## src/rtl/llc_output_encoder_pkg.sv

```systemverilog
// Shared types and encodings for the LLC output encoder.
// The message structs are sized from LLC_N_L2; the top-level N_L2 parameter must match it.
package llc_output_encoder_pkg;

  localparam int LLC_N_L2   = 4;
  localparam int LLC_DEST_W = $clog2(LLC_N_L2);
  localparam int ADDR_W     = 28;
  localparam int LINE_W     = 64;

  typedef logic [ADDR_W-1:0]     line_addr_t;
  typedef logic [LINE_W-1:0]     line_t;
  typedef logic [2:0]            coh_msg_t;
  typedef logic [LLC_DEST_W-1:0] cache_id_t;
  typedef logic [LLC_N_L2-1:0]   sharers_t;

  typedef enum logic [2:0] {
    OP_RSP     = 3'd0,
    OP_FWD     = 3'd1,
    OP_MEM_RD  = 3'd2,
    OP_MEM_WB  = 3'd3,
    OP_DMA_RSP = 3'd4,
    OP_INV     = 3'd5
  } llc_out_op_t;

  localparam coh_msg_t FWD_INV = 3'd2;

  typedef struct packed {
    llc_out_op_t op;
    coh_msg_t    coh_msg;
    line_addr_t  addr;
    line_t       line;
    cache_id_t   dest;
    sharers_t    sharers;
  } llc_out_cmd_t;

  typedef struct packed {
    coh_msg_t   coh_msg;
    line_addr_t addr;
    line_t      line;
    cache_id_t  dest;
  } llc_rsp_out_t;

  typedef struct packed {
    coh_msg_t   coh_msg;
    line_addr_t addr;
    cache_id_t  dest;
  } llc_fwd_out_t;

  typedef struct packed {
    logic       hwrite;
    line_addr_t addr;
    line_t      line;
  } llc_mem_req_t;

  typedef struct packed {
    line_addr_t addr;
    line_t      line;
  } llc_dma_rsp_t;

endpackage

```

## src/rtl/llc_output_encoder_fifo.sv

```systemverilog
// Per-channel FIFO (module llc_out_fifo) with extra-MSB pointers for full/empty.
// DEPTH must be a power of two and at least 2.
module llc_out_fifo #(
  parameter type T     = logic,
  parameter int  DEPTH = 2
) (
  input  logic clk,
  input  logic rst,
  input  logic push,
  input  logic pop,
  input  T     data_in,
  output T     data_out,
  output logic full,
  output logic empty
);

  localparam int AW = $clog2(DEPTH);
  localparam int PW = AW + 1;

  logic [PW-1:0] wr_ptr_q, wr_ptr_d;
  logic [PW-1:0] rd_ptr_q, rd_ptr_d;
  logic          push_en, pop_en;
  T              mem [DEPTH];

  assign empty = (wr_ptr_q == rd_ptr_q);
  assign full  = (wr_ptr_q[AW] != rd_ptr_q[AW]) &&
                 (wr_ptr_q[AW-1:0] == rd_ptr_q[AW-1:0]);

  // A push into a full FIFO is only legal when the head leaves in the same cycle.
  assign push_en  = push && (!full || pop);
  assign pop_en   = pop && !empty;
  assign data_out = mem[rd_ptr_q[AW-1:0]];

  always_comb begin
    wr_ptr_d = wr_ptr_q + PW'(push_en);
    rd_ptr_d = rd_ptr_q + PW'(pop_en);
  end

  // NOTE: state flops use non-blocking (<=) so every flop samples pre-edge values; blocking here would create order-dependent races.
  always_ff @(posedge clk or posedge rst) begin
    if (rst) begin
      wr_ptr_q <= '0;
      rd_ptr_q <= '0;
    end else begin
      wr_ptr_q <= wr_ptr_d;
      rd_ptr_q <= rd_ptr_d;
    end
  end

  // NOTE: storage is intentionally not reset; the pointers alone decide which entries are live, so the array needs no reset net.
  always_ff @(posedge clk) begin
    if (push_en) mem[wr_ptr_q[AW-1:0]] <= data_in;
  end

endmodule

```

## src/rtl/llc_output_encoder.sv

```systemverilog
// LLC output encoder: routes one command per cycle to rsp/fwd/mem/dma FIFOs and fans invalidates out per sharer.
// Define LLC_OUT_BYPASS_EN to drive single ops straight to an empty, ready channel in the acceptance cycle.
module llc_output_encoder
  import llc_output_encoder_pkg::*;
#(
  parameter int N_L2       = LLC_N_L2,
  parameter int FIFO_DEPTH = 2
) (
  input  logic         clk,
  input  logic         rst,
  input  logic         cmd_valid,
  output logic         cmd_ready,
  input  llc_out_cmd_t cmd,
  output logic         rsp_out_valid,
  input  logic         rsp_out_ready,
  output llc_rsp_out_t rsp_out,
  output logic         fwd_out_valid,
  input  logic         fwd_out_ready,
  output llc_fwd_out_t fwd_out,
  output logic         mem_req_valid,
  input  logic         mem_req_ready,
  output llc_mem_req_t mem_req,
  output logic         dma_rsp_valid,
  input  logic         dma_rsp_ready,
  output llc_dma_rsp_t dma_rsp,
  output logic         idle
);

  localparam int DEST_W = $clog2(N_L2);

  localparam logic ST_IDLE   = 1'b0;
  localparam logic ST_FANOUT = 1'b1;

  logic            state_q, state_d;
  logic [N_L2-1:0] mask_q, mask_d;
  line_addr_t      inv_addr_q, inv_addr_d;

  logic rsp_full, rsp_empty, rsp_push, rsp_pop, rsp_byp;
  logic fwd_full, fwd_empty, fwd_push, fwd_pop, fwd_byp;
  logic mem_full, mem_empty, mem_push, mem_pop, mem_byp;
  logic dma_full, dma_empty, dma_push, dma_pop, dma_byp;

  llc_rsp_out_t rsp_msg, rsp_fifo_out;
  llc_fwd_out_t cmd_fwd_msg, fan_msg, fwd_push_msg, fwd_fifo_out;
  llc_mem_req_t mem_msg, mem_fifo_out;
  llc_dma_rsp_t dma_msg, dma_fifo_out;

  logic tgt_rsp, tgt_fwd, tgt_mem, tgt_dma, is_inv;
  logic in_idle, cmd_acc;
  logic can_push_rsp, can_push_fwd, can_push_mem, can_push_dma;
  logic [N_L2-1:0]   mask_new, mask_cur, low_bit;
  logic [DEST_W-1:0] low_idx;
  logic              fan_req, fan_push;

  // NOTE: every signal assigned in always_comb gets a default first, so no path can leave it unassigned and infer a latch.
  always_comb begin
    tgt_rsp = 1'b0;
    tgt_fwd = 1'b0;
    tgt_mem = 1'b0;
    tgt_dma = 1'b0;
    is_inv  = 1'b0;
    case (cmd.op)
      OP_RSP:               tgt_rsp = 1'b1;
      OP_FWD:               tgt_fwd = 1'b1;
      OP_MEM_RD, OP_MEM_WB: tgt_mem = 1'b1;
      OP_DMA_RSP:           tgt_dma = 1'b1;
      OP_INV:               is_inv  = 1'b1;
      default: ;
    endcase
  end

  assign rsp_pop = !rsp_empty && rsp_out_ready;
  assign fwd_pop = !fwd_empty && fwd_out_ready;
  assign mem_pop = !mem_empty && mem_req_ready;
  assign dma_pop = !dma_empty && dma_rsp_ready;

  assign can_push_rsp = !rsp_full || rsp_pop;
  assign can_push_fwd = !fwd_full || fwd_pop;
  assign can_push_mem = !mem_full || mem_pop;
  assign can_push_dma = !dma_full || dma_pop;

  // Gating with rst keeps cmd_ready low for the whole reset, not just after the first edge.
  assign in_idle   = !rst && (state_q == ST_IDLE);
  assign cmd_ready = in_idle && (tgt_rsp ? can_push_rsp :
                                 tgt_fwd ? can_push_fwd :
                                 tgt_mem ? can_push_mem :
                                 tgt_dma ? can_push_dma : 1'b1);
  assign cmd_acc   = cmd_valid && cmd_ready;

  assign rsp_msg     = '{coh_msg: cmd.coh_msg, addr: cmd.addr, line: cmd.line, dest: cmd.dest};
  assign cmd_fwd_msg = '{coh_msg: cmd.coh_msg, addr: cmd.addr, dest: cmd.dest};
  assign mem_msg     = '{hwrite: (cmd.op == OP_MEM_WB), addr: cmd.addr,
                         line: (cmd.op == OP_MEM_WB) ? cmd.line : '0};
  assign dma_msg     = '{addr: cmd.addr, line: cmd.line};

`ifdef LLC_OUT_BYPASS_EN
  assign rsp_byp = cmd_acc && tgt_rsp && rsp_empty && rsp_out_ready;
  assign fwd_byp = cmd_acc && tgt_fwd && fwd_empty && fwd_out_ready;
  assign mem_byp = cmd_acc && tgt_mem && mem_empty && mem_req_ready;
  assign dma_byp = cmd_acc && tgt_dma && dma_empty && dma_rsp_ready;
`else
  assign rsp_byp = 1'b0;
  assign fwd_byp = 1'b0;
  assign mem_byp = 1'b0;
  assign dma_byp = 1'b0;
`endif

  // The first invalidate is pushed in the acceptance cycle from the live command.
  assign mask_new = cmd.sharers & ~(N_L2'(1) << cmd.dest);
  assign mask_cur = (state_q == ST_IDLE) ? mask_new : mask_q;

  always_comb begin
    low_idx = '0;
    for (int i = N_L2 - 1; i >= 0; i--) begin
      if (mask_cur[i]) low_idx = DEST_W'(i);
    end
  end

  assign low_bit  = N_L2'(1) << low_idx;
  assign fan_req  = (state_q == ST_IDLE) ? (cmd_acc && is_inv && (mask_new != '0))
                                         : (mask_q != '0);
  assign fan_push = fan_req && can_push_fwd;
  assign fan_msg  = '{coh_msg: FWD_INV,
                      addr:    (state_q == ST_IDLE) ? cmd.addr : inv_addr_q,
                      dest:    cache_id_t'(low_idx)};

  always_comb begin
    state_d    = state_q;
    mask_d     = mask_q;
    inv_addr_d = inv_addr_q;
    case (state_q)
      ST_IDLE: begin
        if (cmd_acc && is_inv && (mask_new != '0)) begin
          state_d    = ST_FANOUT;
          inv_addr_d = cmd.addr;
          mask_d     = fan_push ? (mask_new & ~low_bit) : mask_new;
        end
      end
      ST_FANOUT: begin
        if (mask_q == '0)  state_d = ST_IDLE;
        else if (fan_push) mask_d  = mask_q & ~low_bit;
      end
      default: state_d = ST_IDLE;
    endcase
  end

  always_ff @(posedge clk or posedge rst) begin
    if (rst) begin
      state_q    <= ST_IDLE;
      mask_q     <= '0;
      inv_addr_q <= '0;
    end else begin
      state_q    <= state_d;
      mask_q     <= mask_d;
      inv_addr_q <= inv_addr_d;
    end
  end

  assign rsp_push     = cmd_acc && tgt_rsp && !rsp_byp;
  assign fwd_push     = fan_push || (cmd_acc && tgt_fwd && !fwd_byp);
  assign mem_push     = cmd_acc && tgt_mem && !mem_byp;
  assign dma_push     = cmd_acc && tgt_dma && !dma_byp;
  assign fwd_push_msg = fan_push ? fan_msg : cmd_fwd_msg;

  llc_out_fifo #(.T(llc_rsp_out_t), .DEPTH(FIFO_DEPTH)) u_rsp_fifo (
    .clk(clk), .rst(rst), .push(rsp_push), .pop(rsp_pop), .data_in(rsp_msg),
    .data_out(rsp_fifo_out), .full(rsp_full), .empty(rsp_empty));

  llc_out_fifo #(.T(llc_fwd_out_t), .DEPTH(FIFO_DEPTH)) u_fwd_fifo (
    .clk(clk), .rst(rst), .push(fwd_push), .pop(fwd_pop), .data_in(fwd_push_msg),
    .data_out(fwd_fifo_out), .full(fwd_full), .empty(fwd_empty));

  llc_out_fifo #(.T(llc_mem_req_t), .DEPTH(FIFO_DEPTH)) u_mem_fifo (
    .clk(clk), .rst(rst), .push(mem_push), .pop(mem_pop), .data_in(mem_msg),
    .data_out(mem_fifo_out), .full(mem_full), .empty(mem_empty));

  llc_out_fifo #(.T(llc_dma_rsp_t), .DEPTH(FIFO_DEPTH)) u_dma_fifo (
    .clk(clk), .rst(rst), .push(dma_push), .pop(dma_pop), .data_in(dma_msg),
    .data_out(dma_fifo_out), .full(dma_full), .empty(dma_empty));

  // Payloads read as zero whenever nothing is offered on the channel.
  assign rsp_out_valid = !rsp_empty || rsp_byp;
  assign fwd_out_valid = !fwd_empty || fwd_byp;
  assign mem_req_valid = !mem_empty || mem_byp;
  assign dma_rsp_valid = !dma_empty || dma_byp;

  assign rsp_out = !rsp_empty ? rsp_fifo_out : (rsp_byp ? rsp_msg     : '0);
  assign fwd_out = !fwd_empty ? fwd_fifo_out : (fwd_byp ? cmd_fwd_msg : '0);
  assign mem_req = !mem_empty ? mem_fifo_out : (mem_byp ? mem_msg     : '0);
  assign dma_rsp = !dma_empty ? dma_fifo_out : (dma_byp ? dma_msg     : '0);

  assign idle = in_idle && rsp_empty && fwd_empty && mem_empty && dma_empty;

endmodule

```

## config.mk

```make
export PLATFORM = asap7
export DESIGN_NAME = llc_output_encoder
export DESIGN_NICKNAME = d
export VERILOG_FILES = /design/src/rtl/llc_output_encoder_pkg.sv /design/src/rtl/llc_output_encoder_fifo.sv /design/src/rtl/llc_output_encoder.sv
export SDC_FILE = /design/constraint.sdc
export NUM_CORES = 1
export LEC_CHECK = 0
export BUFFER_PORTS_ARGS = -buffer_cell BUFx2_ASAP7_75t_R
export CELL_PAD_IN_SITES_DETAIL_PLACEMENT = 2
export CELL_PAD_IN_SITES_GLOBAL_PLACEMENT = 2
export CORE_MARGIN = 1.5
export CORE_UTILIZATION = 39
export CORNER = BC
export DETAILED_ROUTE_END_ITERATION = 10
export PLACE_DENSITY_LB_ADDON = 0.1
export SLEW_MARGIN = 20
export SYNTH_ARGS = -nofsm -noshare
export SYNTH_HDL_FRONTEND = slang
export SYNTH_SLANG_ARGS = --single-unit
```

## constraint.sdc

```tcl
# times in ps, capacitances in fF
create_clock -name clk -period 355 [get_ports clk]
set_input_delay 17.75 -clock clk [delete_from_list [all_inputs] [get_ports clk]]
set_output_delay 17.75 -clock clk [all_outputs]
set_load 2 [all_outputs]
```

After elaboration in Yosys (flattened, before gate mapping)
Memory sizes are Yosys's and may differ from the RTL's. Index checks and enable logic that the tools add are counted. Widths: inputs -> output; s select.

Flip-flop bits (word level): 49. Bits in latches: 0. Bits in writable memories: 630. ROM bits: 0. Input port bits: 111. Output and inout port bits: 321. Word-level logic and storage cells: 140. Memories: 4.

Add/subtract/negate cells: 8. Multipliers: 0. Div/mod/pow operators: 0. Order comparisons: 0. Eq/ne operators: 20. Shift-type cells: 2. Mux-type cells: 38. Bitwise gates (word level): 6. Reductions and logical operators: 51.

Memories: u_rsp_fifo.mem (words 2, width 97, read ports 1, clocked after Yosys merged registers in 0, wr ports 1, line llc_output_encoder_fifo.sv:23) `T mem [DEPTH];`; u_mem_fifo.mem (words 2, width 93, read ports 1, clocked after Yosys merged registers in 0, wr ports 1, line llc_output_encoder_fifo.sv:23); u_dma_fifo.mem (words 2, width 92, read ports 1, clocked after Yosys merged registers in 0, wr ports 1, line llc_output_encoder_fifo.sv:23); u_fwd_fifo.mem (words 2, width 33, read ports 1, clocked after Yosys merged registers in 0, wr ports 1, line llc_output_encoder_fifo.sv:23).

Operators by type and width (count): $mux 97 (1); $mux 93 (1); $mux 92 (1); $mux 33 (2); $mux 64 (1); $logic_and 1x1->1 (30); $mux 28 (1); $mux 1 (20); $mux 4 (5); $add 2x1->2 (8); $and 4x4->4 (3); $logic_not 1->1 (9); $eq 2x2->1 (4); $mux 2 (4); $not 4->4 (2); $pmux 4 s2 (1); $reduce_bool 4->1 (2); $shl 1x2->4 const A (2); $eq 3x2->1 const B (2); $eq 3x3->1 const B (2); $logic_or 1x1->1 (5); $eq 1x1->1 (4); $logic_not 4->1 (1); $ne 1x1->1 (4); other kinds (9) (10).

Logic depth before layout (Yosys ltp)
Gate-level depths: netlist of the first run.

Word-level depth: 18. Depth in mapped cells: 12.

Cells and area by module
Synthesis of the first run repeated with hierarchy kept, for this count alone.

Cell total of the unflattened synthesis: 3998. Area total of the unflattened synthesis: 522.197 µm².

Modules (own cells, without submodules): llc_out_fifo at u_rsp_fifo (times used 1, cells each 1006, area an instance 135.944 µm², seq. area each 58.087 µm²); llc_out_fifo at u_mem_fifo (times used 1, cells each 968, area an instance 134.194 µm², seq. area each 55.754 µm²); llc_out_fifo at u_dma_fifo (times used 1, cells each 956, area an instance 131.133 µm², seq. area each 55.171 µm²); llc_output_encoder (times used 1, cells each 702, area an instance 70.290 µm², seq. area each 12.510 µm²); llc_out_fifo at u_fwd_fifo (times used 1, cells each 366, area an instance 50.636 µm², seq. area each 20.762 µm²).

Worst setup path before layout of the first run
Ideal clock, no wire load.

Kind: input port to flip-flop. From: in rst. To: mem u_mem_fifo.mem[1][64] in the netlist's numbering. Setup time: 15.1 ps. Arrival time: 320.5 ps. Data required time: 339.9 ps. Path slack: 19.5 ps. Stages on the path: 11. Buffers on the path: 4. Cell sequence: INVx1 > AND2x2 > NAND2x1 > OR3x1 > BUFx3 > OR4x1 > BUFx3 > BUFx12f > BUFx12f > NAND2x1 > OA21x2.

Longest elaborated chain between the ends: 8.

RTL lines: start, declared (line llc_output_encoder.sv:10) `input logic rst,`; $logic_not 1->1 (no line); $logic_and 1x1->1 (line llc_output_encoder.sv:83) `assign in_idle = !rst && (state_q == ST_IDLE);`; $logic_and 1x1->1 (line llc_output_encoder.sv:84) `assign cmd_ready = in_idle && (tgt_rsp ? can_push_rsp :`; $logic_and 1x1->1 (line llc_output_encoder.sv:88) `assign cmd_acc = cmd_valid && cmd_ready;`; $logic_and 1x1->1 (line llc_output_encoder.sv:161) `assign mem_push = cmd_acc && tgt_mem && !mem_byp;`; $logic_and 1x1->1 (line llc_output_encoder_fifo.sv:30) `assign push_en = push && (!full || pop);`; $mux 1 (line llc_output_encoder_fifo.sv:52) `if (push_en) mem[wr_ptr_q[AW-1:0]] <= data_in;`; $mux 1 (not written as such) (line llc_output_encoder_fifo.sv:52); end, declared (line llc_output_encoder_fifo.sv:23).

Every way passes these cells.

Final worst setup path of the first run
From: reg u_dma_fifo.rd_ptr_q[0]. To: mem u_rsp_fifo.mem[1][43] in the netlist's numbering.

Longest elaborated chain between the ends: 14.

RTL lines: start, declared (line llc_output_encoder_fifo.sv:21) `logic [PW-1:0] rd_ptr_q, rd_ptr_d;`; start signal, assigned (line llc_output_encoder_fifo.sv:46) `rd_ptr_q <= rd_ptr_d;`; $eq 2x2->1 or $eq 1x1->1 (tied branches) (line llc_output_encoder_fifo.sv:25, llc_output_encoder_fifo.sv:27); $logic_not 1->1 or $logic_and 1x1->1 (tied branches) (line llc_output_encoder.sv:75, llc_output_encoder_fifo.sv:26); $logic_and 1x1->1 or $logic_not 1->1 (tied branches) (line llc_output_encoder.sv:75, llc_output_encoder.sv:80); $logic_or 1x1->1 * (line llc_output_encoder.sv:80) `assign can_push_dma = !dma_full || dma_pop;`; $mux 1 * (line llc_output_encoder.sv:87) `tgt_dma ? can_push_dma : 1'b1);`; $mux 1 * (line llc_output_encoder.sv:86) `tgt_mem ? can_push_mem :`; $mux 1 * (line llc_output_encoder.sv:85) `tgt_fwd ? can_push_fwd :`; $mux 1 * (line llc_output_encoder.sv:84); $logic_and 1x1->1 * (line llc_output_encoder.sv:84); $logic_and 1x1->1 * (line llc_output_encoder.sv:88); $logic_and 1x1->1 * (line llc_output_encoder.sv:159) `assign rsp_push = cmd_acc && tgt_rsp && !rsp_byp;`; $logic_and 1x1->1 * (line llc_output_encoder_fifo.sv:30); $mux 1 * (line llc_output_encoder_fifo.sv:52); $mux 1 (not written as such) * (line llc_output_encoder_fifo.sv:52); end, declared (line llc_output_encoder_fifo.sv:23).

Every way passes the cells marked *; elsewhere a longest branch is shown, timed or not.

==> run summary, run 1 <==
Post-route insts no fill - 4725
CTS tree - built
Overall power - 18.96 mW
Area Overhead vs Synth - 19.49%
Post-Syn Area - 453.0 sq um
Top cells by area, synth - DFFHQNx1, NAND2x1, OA21x2
Starting DRT DRC Count - 598
Max VDD drop - 7.739 mV
First-pass GRT wire length - 19.65 mm
Clk_skew - 7.714 ps
WL M3 - 6.741 mm
# diodes - 0
Initial DRT Pass Iterations - 4
Pleak - 344.9 nW
Pwr/cell area - 35030 nW/um^2
Slew @ Worst Pin - 186.3 ps
Synth warnings - 1
Drt total wl - 13.23 mm
Placed cells - 4127
Die ar. - 1375 sq um
Routed vias - 34050
Routed wl M4 - 829 um
Core region area - 1148 sq um
HPWL Detailed - 8.794 mm
Instance count of the mapped netlist - 3485
Grt total ovfl - 0
Global Route Usage Sum - 11.17%
Top Ports - 432
Largest net degree at the start of global routing - 67
Seq cells post-synth - 679
Clock root buffer master - BUFx8
Clk buf depth - 3
H-tree Lvls - 2
CP Data Arrival Time - 414 ps
Share of the synthesized area in the top cell type - 40.55%
Insertion delay to the later sink of the worst-skew pair - 76 ps
Max-Cap Viols - 0
Vias per cell - 7.207
Netlist cell types - 34
Minimum clock period - 348.5 ps
Cell taking the most area after synthesis - DFFHQNx1
Fin. max-slew vios - 0
Period utilization - 98.18%
Outcome - complete, no violations
Vias in the first global route - 33760
CP max FO - 18
Final GP Congestion - 0.5450
WL M2 - 5.332 mm
Final Hold Viols - 0
Row count - 125
Setup violators final - 0
RSZ-0062 raised after global routing - yes
Fillers - 7525
IO Port Bufs - 431
TritonCTS Buffers - 38
Pre-CTS setup slack - 19.74 ps
Final #Nets - 4493
FF-to-FF setup slack - 6 ps
Min-Delay Path Class - in2reg
Crit. End Element - flip-flop
Die height - 37.08 um
Fraction of layout cells with a size suffix above 1 - 49.95%
Clk sinks - 679
CP Data Required Time - 420 ps
Die W - 37.08 um
Sequential-to-total area share from yosys stat - 44.65%
Synth Area per Inst - 0.1300 sq um
Slew headroom - 41.78%
Total negative setup slack - 0 ps
Initial core utilization - 39.45%
Setup Crit Path Kind - reg2reg
Wirelength per Cell - 2.800 um
Fmax - 2869 MHz
DR DRC count - 0
Routed Antenna Nets - 0
Clock Pin Slew Worst Setup and Hold Paths - 15 ps
Final setup margin - 6.459 ps
Startpoint Class - flip-flop
[final timing paths]
path                                                   from                               end  cells after the start
min reg2reg                 u_rsp_fifo.mem[0][38]$_DFFE_PP_   u_rsp_fifo.mem[0][38]$_DFFE_PP_                      2
max reg2reg                u_dma_fifo.rd_ptr_q[0]$_DFF_PP0_   u_rsp_fifo.mem[1][43]$_DFFE_PP_                     10
max                        u_dma_fifo.rd_ptr_q[0]$_DFF_PP0_   u_rsp_fifo.mem[1][43]$_DFFE_PP_                     10
min in group asynchronous                               rst  u_fwd_fifo.rd_ptr_q[1]$_DFF_PP0_                      6
min                                           mem_req_ready  u_mem_fifo.rd_ptr_q[0]$_DFF_PP0_                      6
max in group asynchronous                               rst         inv_addr_q[8]$_DFFE_PP0P_                      6
[layout make-up]
type                       count  area [sq um]  area share, %
sequential                   679         202.3          37.37
timing repair buffer        1076         83.21          15.37
tap                          313         9.127          1.686
clock buffer                  61         16.13          2.979
inverter                     341         15.09          2.788
tie                           49         2.143         0.3960
clock inverter                 9        0.6853         0.1266
multi-input combinational   2197         212.6          39.28
[where the power goes]
part / switching (mW) / total (mW) / internal [mW]
combinational: 4.78 / 10.3 / 5.52
sequential: 1.02 / 6.33 / 5.31
clock: 1.07 / 2.34 / 1.28
total: 6.86 / 19.0 / 12.1
[cell usage after synthesis]
library cell and n:
AOI21x1 6, OA211x2 315, TIEHIx1 1, OA21x2 527, DFFASRHQNx1 49, NOR3x1 1, BUFx12f 11, AO21x1 170
OAI21x1 9, NAND2x1 825, OR2x2 31, AO32x1 1, OR5x1 2, XNOR2x1 3, BUFx2 201, AND2x2 145
AOI22x1 2, BUFx4f 3, OA22x2 1, NAND3x1 1, INVx1 341, OR3x1 11, OR4x1 6, BUFx3 36
OA33x2 1, AND4x1 5, AO31x2 2, XNOR2x2 13, XOR2x2 8, DFFHQNx1 630, NOR2x1 99, BUFx6f 18
AND5x1 2, AND3x1 9
[cell usage in the layout (no fill, tap or decap), drive strengths merged, types with 11 or more instances in the layout]
master | Yosys | routed
AND2 | 145 | 145
XNOR2 | 16 | 16
OA211 | 315 | 315
OR2 | 31 | 31
NOR2 | 99 | 99
TIEHI | 1 | 49
DFFHQN | 630 | 630
BUF | 269 | 1137
OR3 | 11 | 11
AO21 | 170 | 170
INV | 341 | 350
NAND2 | 825 | 827
OA21 | 527 | 527
DFFASRHQN | 49 | 49
[metrics by stage]
step	util, %	hold WS (ps)	area [sq um]
CTS	47.10	0.0005690	540.8
global placement	42.26	38.67	485.3
floorplan	-	21.33	455.1
detailed placement	42.26	39.01	485.3
global route	47.14	2.032	541.3
finish	47.14	5.734	541.3
[flip-flops by register name, indices dropped and copies added, names as in the netlist]
| name | count |
|---|---|
| mask_q | 4 |
| u_fwd_fifo.rd_ptr_q | 2 |
| u_rsp_fifo.wr_ptr_q | 2 |
| u_rsp_fifo.mem | 194 |
| state_q | 1 |
| u_fwd_fifo.wr_ptr_q | 2 |
| u_rsp_fifo.rd_ptr_q | 2 |
| u_mem_fifo.rd_ptr_q | 2 |
| u_fwd_fifo.mem | 66 |
| inv_addr_q | 28 |
| u_dma_fifo.wr_ptr_q | 2 |
| u_dma_fifo.rd_ptr_q | 2 |
| u_dma_fifo.mem | 184 |
| u_mem_fifo.wr_ptr_q | 2 |
| u_mem_fifo.mem | 186 |
[routing by layer]
layer  GRT usage [%]  up-vias
M1                 -    13030
M2             24.91    19430
M3             24.40     1278
M4             2.676      306
M5             1.846        6
M6                 0        0
M7                 0        -
[what timing repair did]
action	4_1_cts	5_1_grt
pin swaps	2	1
setup buffers	0	3
hold buffers	522	0
hold endpoints to repair	724	0
setup endpoints to repair	66	81
gates cloned	2	1
gates resized for setup	14	8
[cells by family after synthesis]
logic type | share of synthesized area (%)
compound gates | 23.91
xor+xnor | 0.8593
buf+inv | 8.516
flops | 44.65
other cells | 0.009656
simple gates | 22.05
[worst max-delay path, stage by stage (launching register included)]
cell and delay, ps:
DFFASRHQNx1 51, XNOR2x1 31, AND5x1 26, OA33x2 34, OR3x1 32, BUFx3 21, OR3x4 49, BUFx3 35
NAND2x1 13, OA21x2 17, BUFx2 13
No activity file was read; power rests on OpenSTA's default activity.
==> inputs of run 2 (changes only) <==
--- a/config.mk
+++ b/config.mk
@@ -8,8 +8,7 @@
 export BUFFER_PORTS_ARGS = -buffer_cell BUFx2_ASAP7_75t_R
 export CELL_PAD_IN_SITES_DETAIL_PLACEMENT = 2
 export CELL_PAD_IN_SITES_GLOBAL_PLACEMENT = 2
-export CORE_MARGIN = 1.5
-export CORE_UTILIZATION = 39
+export CORE_UTILIZATION = 35
 export CORNER = BC
 export DETAILED_ROUTE_END_ITERATION = 10
 export PLACE_DENSITY_LB_ADDON = 0.1
==> constraint.sdc (replaced) <==
# times in ps, capacitances in fF
create_clock -name clk -period 300 [get_ports clk]
set_input_delay 15 -clock clk [delete_from_list [all_inputs] [get_ports clk]]
set_output_delay 15 -clock clk [all_outputs]
set_load 2 [all_outputs]
==> run 2 against run 1 <==
  * The run now ends with setup timing unresolved
  * Critical path type unchanged
  * Clock skew is essentially flat
  * Clock power is 18% higher
  * Non-clock buffer count increased by 101
==> run summary, run 2 (synthesis results as in run 1) <==
CP max FO - 24
Max VDD drop - 9.565 mV
Initial core utilization - 35.40%
Fillers - 8099
Top Ports - 432
CP Data Arrival Time - 366 ps
TritonCTS Buffers - 40
Die ar. - 1442 sq um
Worst r2r path cells - 10
Failing checks - setup timing
Vias per cell - 7.107
H-tree Lvls - 2
RSZ-0062 raised after global routing - yes
Slew headroom - 55.73%
Routed wl M4 - 872 um
Setup violators final - 6
Reg-to-reg critical path startpoint - u_mem_fifo.wr_ptr_q[0]$_DFF_PP0_
Max-Cap Viols - 0
Clk buf depth - 3
Fraction of layout cells with a size suffix above 1 - 51.72%
Clock root buffer master - BUFx8
Minimum clock period - 303.1 ps
Final Hold Viols - 0
Die height - 37.98 um
WL M3 - 6.976 mm
Routed Antenna Nets - 0
Pleak - 372.9 nW
Worst hold path endpoint - u_dma_fifo.mem[0][23]$_DFFE_PP_
End of the worst register-to-register path - u_mem_fifo.mem[0][66]$_DFFE_PP_
Global Route Usage Sum - 10.82%
Vias in the first global route - 34160
Startpoint Class - flip-flop
Insertion delay to the later sink of the worst-skew pair - 76 ps
Clock Pin Slew Worst Setup and Hold Paths - 15 ps
CP Data Required Time - 363 ps
Hold path start - cmd[29]
# diodes - 0
Clk_skew - 7.691 ps
Slew @ Worst Pin - 141.7 ps
Setup Crit Path Kind - reg2reg
Starting DRT DRC Count - 526
FF-to-FF setup slack - -3 ps
Pwr/cell area - 41330 nW/um^2
Initial DRT Pass Iterations - 4
Row count - 132
Routed vias - 34440
DR DRC count - 0
Final #Nets - 4596
Min-Delay Path Class - in2reg
Worst hold stages - 6
Clk sinks - 679
Commonest non-fill, non-tap cell in the layout - BUFx2
First-pass GRT wire length - 19.75 mm
Final setup margin - -3.127 ps
Final GP Congestion - 0.5538
IO Port Bufs - 431
Area Overhead vs Synth - 23.81%
Wirelength per Cell - 2.825 um
Crit. End Element - flip-flop
Largest net degree at the start of global routing - 81
HPWL Detailed - 9.077 mm
CTS tree - built
Largest register FFs - 194
Die W - 37.98 um
Drt total wl - 13.69 mm
Grt total ovfl - 0
Most frequent cells in the layout - BUFx2, NAND2x1, DFFHQNx1
Core region area - 1280 sq um
Period utilization - 101.0%
Fin. max-slew vios - 0
Overall power - 23.18 mW
Total negative setup slack - -13.22 ps
Fmax - 3299 MHz
WL M2 - 5.516 mm
Outcome - complete, but fails checks
[run 2: how the worst max path moves through the flow]
stage,start,to,slack [ps],cells after the start
after floorplan,u_fwd_fifo.rd_ptr_q[0]$_DFF_PP0_,u_mem_fifo.mem[1][64]$_DFFE_PP_,8,11
after global placement,u_fwd_fifo.wr_ptr_q[1]$_DFF_PP0_,u_dma_fifo.mem[1][50]$_DFFE_PP_,7,8
after detailed placement,u_mem_fifo.wr_ptr_q[0]$_DFF_PP0_,u_rsp_fifo.mem[0][66]$_DFFE_PP_,3,9
after CTS,u_dma_fifo.rd_ptr_q[0]$_DFF_PP0_,dma_rsp[47],-7,5
after global routing,u_mem_fifo.rd_ptr_q[0]$_DFF_PP0_,mem_req[34],-8,6
final,u_mem_fifo.wr_ptr_q[0]$_DFF_PP0_,u_mem_fifo.mem[0][66]$_DFFE_PP_,-3,10
[run 2: routing by layer]
layer  track usage (%)  part of all wire (%)
M3               23.74                    51
M6                   0                     0
M4               2.709                   6.4
M5               1.698                   2.4
M7                   0                     0
M2               24.10                    40
[run 2: what timing repair did]
action | in CTS | in global routing
setup buffers | 17 | 20
endpoints found under the setup margin | 250 | 469
cloned | 2 | 22
hold buffers | 526 | 0
resized for setup | 47 | 179
endpoints found under the hold margin | 725 | 0
pin swaps | 8 | 45
[run 2: layout make-up]
class                   count  area, sq um  share of cell area (%)
flip-flops and latches    679        202.3                   36.07
clock inverters             8       0.5978                  0.1066
tie cells                  49        2.143                  0.3821
multi-input cells        2197        214.4                   38.22
well taps                 331        9.652                   1.721
repair buffers           1177        100.4                   17.90
clock buffers              64        16.13                   2.875
inverters                 341        15.29                   2.727
[run 2: worst max-delay path, cell delays in order, from the launching register on]
cell and delay, ps:
DFFASRHQNx1 49, XNOR2x1 21, BUFx3 15, AND5x1 14
OA33x2 27, OR3x2 33, OR4x2 37, BUFx6f 18
BUFx12f 19, NAND2x2 14, OA21x2 17
[run 2: power breakdown]
part	leakage [nW]	switching, mW	internal, mW
clock network	16.2	1.27	1.50
registers	96.9	1.21	6.28
logic	260	5.82	7.09
[run 2: per-stage QoR]
| step | area [sq um] | std cells | setup WS [ps] | util [%] | hold slack (ps) |
|---|---|---|---|---|---|
| floorplan | 455.1 | 3533 | 7.787 | - | 18.58 |
| global placement | 490.6 | 4187 | 6.656 | 38.33 | 35.69 |
| detailed placement | 490.6 | 4187 | 2.540 | 38.33 | 36.12 |
| CTS | 548.9 | 4804 | -7.135 | 42.89 | 0.3461 |
| global route | 560.9 | 4846 | -8.459 | 43.82 | 2.857 |
| finish | 560.9 | 4846 | -3.127 | 43.82 | 8.348 |
==> inputs of run 3 (changes only) <==
--- a/config.mk
+++ b/config.mk
@@ -8,9 +8,10 @@
 export BUFFER_PORTS_ARGS = -buffer_cell BUFx2_ASAP7_75t_R
 export CELL_PAD_IN_SITES_DETAIL_PLACEMENT = 2
 export CELL_PAD_IN_SITES_GLOBAL_PLACEMENT = 2
-export CORE_UTILIZATION = 35
+export CORE_UTILIZATION = 27
 export CORNER = BC
 export DETAILED_ROUTE_END_ITERATION = 10
+export MAX_ROUTING_LAYER = M5
 export PLACE_DENSITY_LB_ADDON = 0.1
 export SLEW_MARGIN = 20
 export SYNTH_ARGS = -nofsm -noshare
==> run 3 against run 2 <==
  * The run still ends with setup timing unresolved
  * Non-clock buffer count increased by 66
  * Total power up 2.6%
  * Routed wire length is 5.2% higher
==> run summary, run 3 (synthesis results as in run 1) <==
Max-Cap Viols - 0
Final GP Congestion - 0.5717
Area Overhead vs Synth - 26.13%
First-pass GRT wire length - 20.37 mm
Die ar. - 1846 sq um
CP Cell Sequence - BUFx3, BUFx3, XOR2x2, OR4x1, NAND2x1, BUFx3, NOR3x2, AND4x2, BUFx12f, BUFx12f, NOR2x1, AO21x1
H-tree Lvls - 2
WL M3 - 6.887 mm
DR DRC count - 0
Die height - 42.96 um
Final #Nets - 4663
Max VDD drop - 8.188 mV
Commonest non-fill, non-tap cell in the layout - BUFx2
Grt total ovfl - 0
Crit. End Element - flip-flop
Vias per cell - 6.864
Initial core utilization - 27.15%
Drt total wl - 14.41 mm
Wirelength per Cell - 2.905 um
CP Data Arrival Time - 368 ps
Startpoint Class - flip-flop
CTS tree - built
Setup Crit Path Kind - reg2reg
Largest net degree at the start of global routing - 39
Routed wl M4 - 661 um
Total negative setup slack - -5.751 ps
IO Port Bufs - 431
Clk buf depth - 3
Vias in the first global route - 32490
WL M2 - 6.477 mm
WHS - 10.24 ps
Top Ports - 432
Routed vias - 34040
Failing checks - setup timing
Most frequent cells in the layout - BUFx2, NAND2x1, DFFHQNx1
Final setup margin - -1.389 ps
Fmax - 3318 MHz
# diodes - 0
Clk_skew - 10.16 ps
Routed Antenna Nets - 0
RSZ-0062 raised after global routing - yes
Starting DRT DRC Count - 485
Max layer used - M5
Min-Delay Path Class - in2reg
HPWL Detailed - 9.570 mm
Period utilization - 100.5%
FF-to-FF setup slack - -1 ps
Slowest CP cell - DFFASRHQNx1
Initial DRT Pass Iterations - 4
CP Data Required Time - 367 ps
Slew headroom - 60.10%
Pleak - 380.6 nW
CP max FO - 18
Minimum clock period - 301.4 ps
Largest register FFs - 194
Clock root buffer master - BUFx8
Core region area - 1669 sq um
TritonCTS Buffers - 42
Die W - 42.96 um
Insertion delay to the later sink of the worst-skew pair - 79 ps
Global Route Usage Sum - 11.65%
Pwr/cell area - 41640 nW/um^2
Most common cell on crit path - BUFx3
Worst path max stage delay - 46 ps
Setup violators final - 7
Final Hold Viols - 0
Fin. max-slew vios - 0
Slew @ Worst Pin - 127.7 ps
Clock Pin Slew Worst Setup and Hold Paths - 14 ps
Outcome - complete, but fails checks
Row count - 151
Clk sinks - 679
Fraction of layout cells with a size suffix above 1 - 52.11%
-- run 3: cell types whose count changed in the layout (fill, tap and decap cells not counted), moves of 3 or more --
cell     previous run  this run
NAND2x1           797       813
NAND2x2            29        12
BUFx12f            22        30
BUFx2             906       874
BUFx4f             27        24
BUFx3             155       202
BUFx6f             67       118
-- run 3: cell type report --
type	instances	area (sq um)
Inverter	341	15.27
Clock buffer	63	16.85
Timing Repair Buffer	1243	109.5
Multi-Input combinational cell	2195	213.2
Timing Repair inverter	1	0.1166
Sequential cell	679	202.3
Tap cell	378	11.02
Tie cell	49	2.143
Clock inverter	10	1.035
Fill cell	9564	1097
-- run 3: worst paths after layout --
path                                                   from                               end  depth (start not counted)
hold reg to reg                       mask_q[1]$_DFFE_PP0P_             mask_q[1]$_DFFE_PP0P_                          1
setup reg to reg           u_rsp_fifo.rd_ptr_q[0]$_DFF_PP0_   u_dma_fifo.mem[0][31]$_DFFE_PP_                         12
min in group asynchronous                               rst        inv_addr_q[26]$_DFFE_PP0P_                          8
max in group asynchronous                               rst  u_mem_fifo.rd_ptr_q[1]$_DFF_PP0_                          9
setup / recovery           u_rsp_fifo.rd_ptr_q[0]$_DFF_PP0_   u_dma_fifo.mem[0][31]$_DFFE_PP_                         12
hold / removal                                      cmd[80]        inv_addr_q[10]$_DFFE_PP0P_                          6
-- run 3: timing repair --
| item | CTS | global route |
|---|---|---|
| gates resized for setup | 157 | 129 |
| cloned | 16 | 16 |
| pin swaps | 13 | 34 |
| setup endpoints to repair | 260 | 291 |
| hold endpoints to repair | 725 | 0 |
| setup buffers | 28 | 28 |
| hold buffers | 538 | 0 |
-- run 3: where the power goes --
part / total (mW) / switching (mW) / leakage (nW) / internal, mW
Clock: 2.92 / 1.33 / 17.2 / 1.59
Sequential: 7.46 / 1.17 / 96.9 / 6.28
Combinational: 13.4 / 5.90 / 266 / 7.52
Total: 23.8 / 8.40 / 381 / 15.4
-- run 3: metal layers --
metal  GRT usage [%]  up-vias
M6                 -        0
M4             2.106      309
M3             18.38      943
M7                 -        -
M5             1.612        0
M1                 -    13370
M2             21.41    19420
-- run 3: through the flow --
stage | util (%) | area [sq um] | cells | setup slack (ps) | power, mW
after floorplan | - | 455.1 | 3533 | 7.787 | 15.71
after global placement | 29.72 | 496.0 | 4264 | 0.2884 | 19.55
after detailed placement | 29.72 | 496.0 | 4264 | -3.142 | 19.56
after CTS | 33.72 | 562.7 | 4919 | -9.389 | 23.68
after global routing | 34.24 | 571.4 | 4959 | -12.65 | 24.79
final | 34.24 | 571.4 | 4959 | -1.389 | 23.79
-- run 3: worst max-delay path: cells and delay by family, from the launching register on --
family | cells | cell delay (ps)
buf+inv | 5 | 95
simple gates | 5 | 79
flops | 1 | 46
xor+xnor | 1 | 17
compound gates | 1 | 12
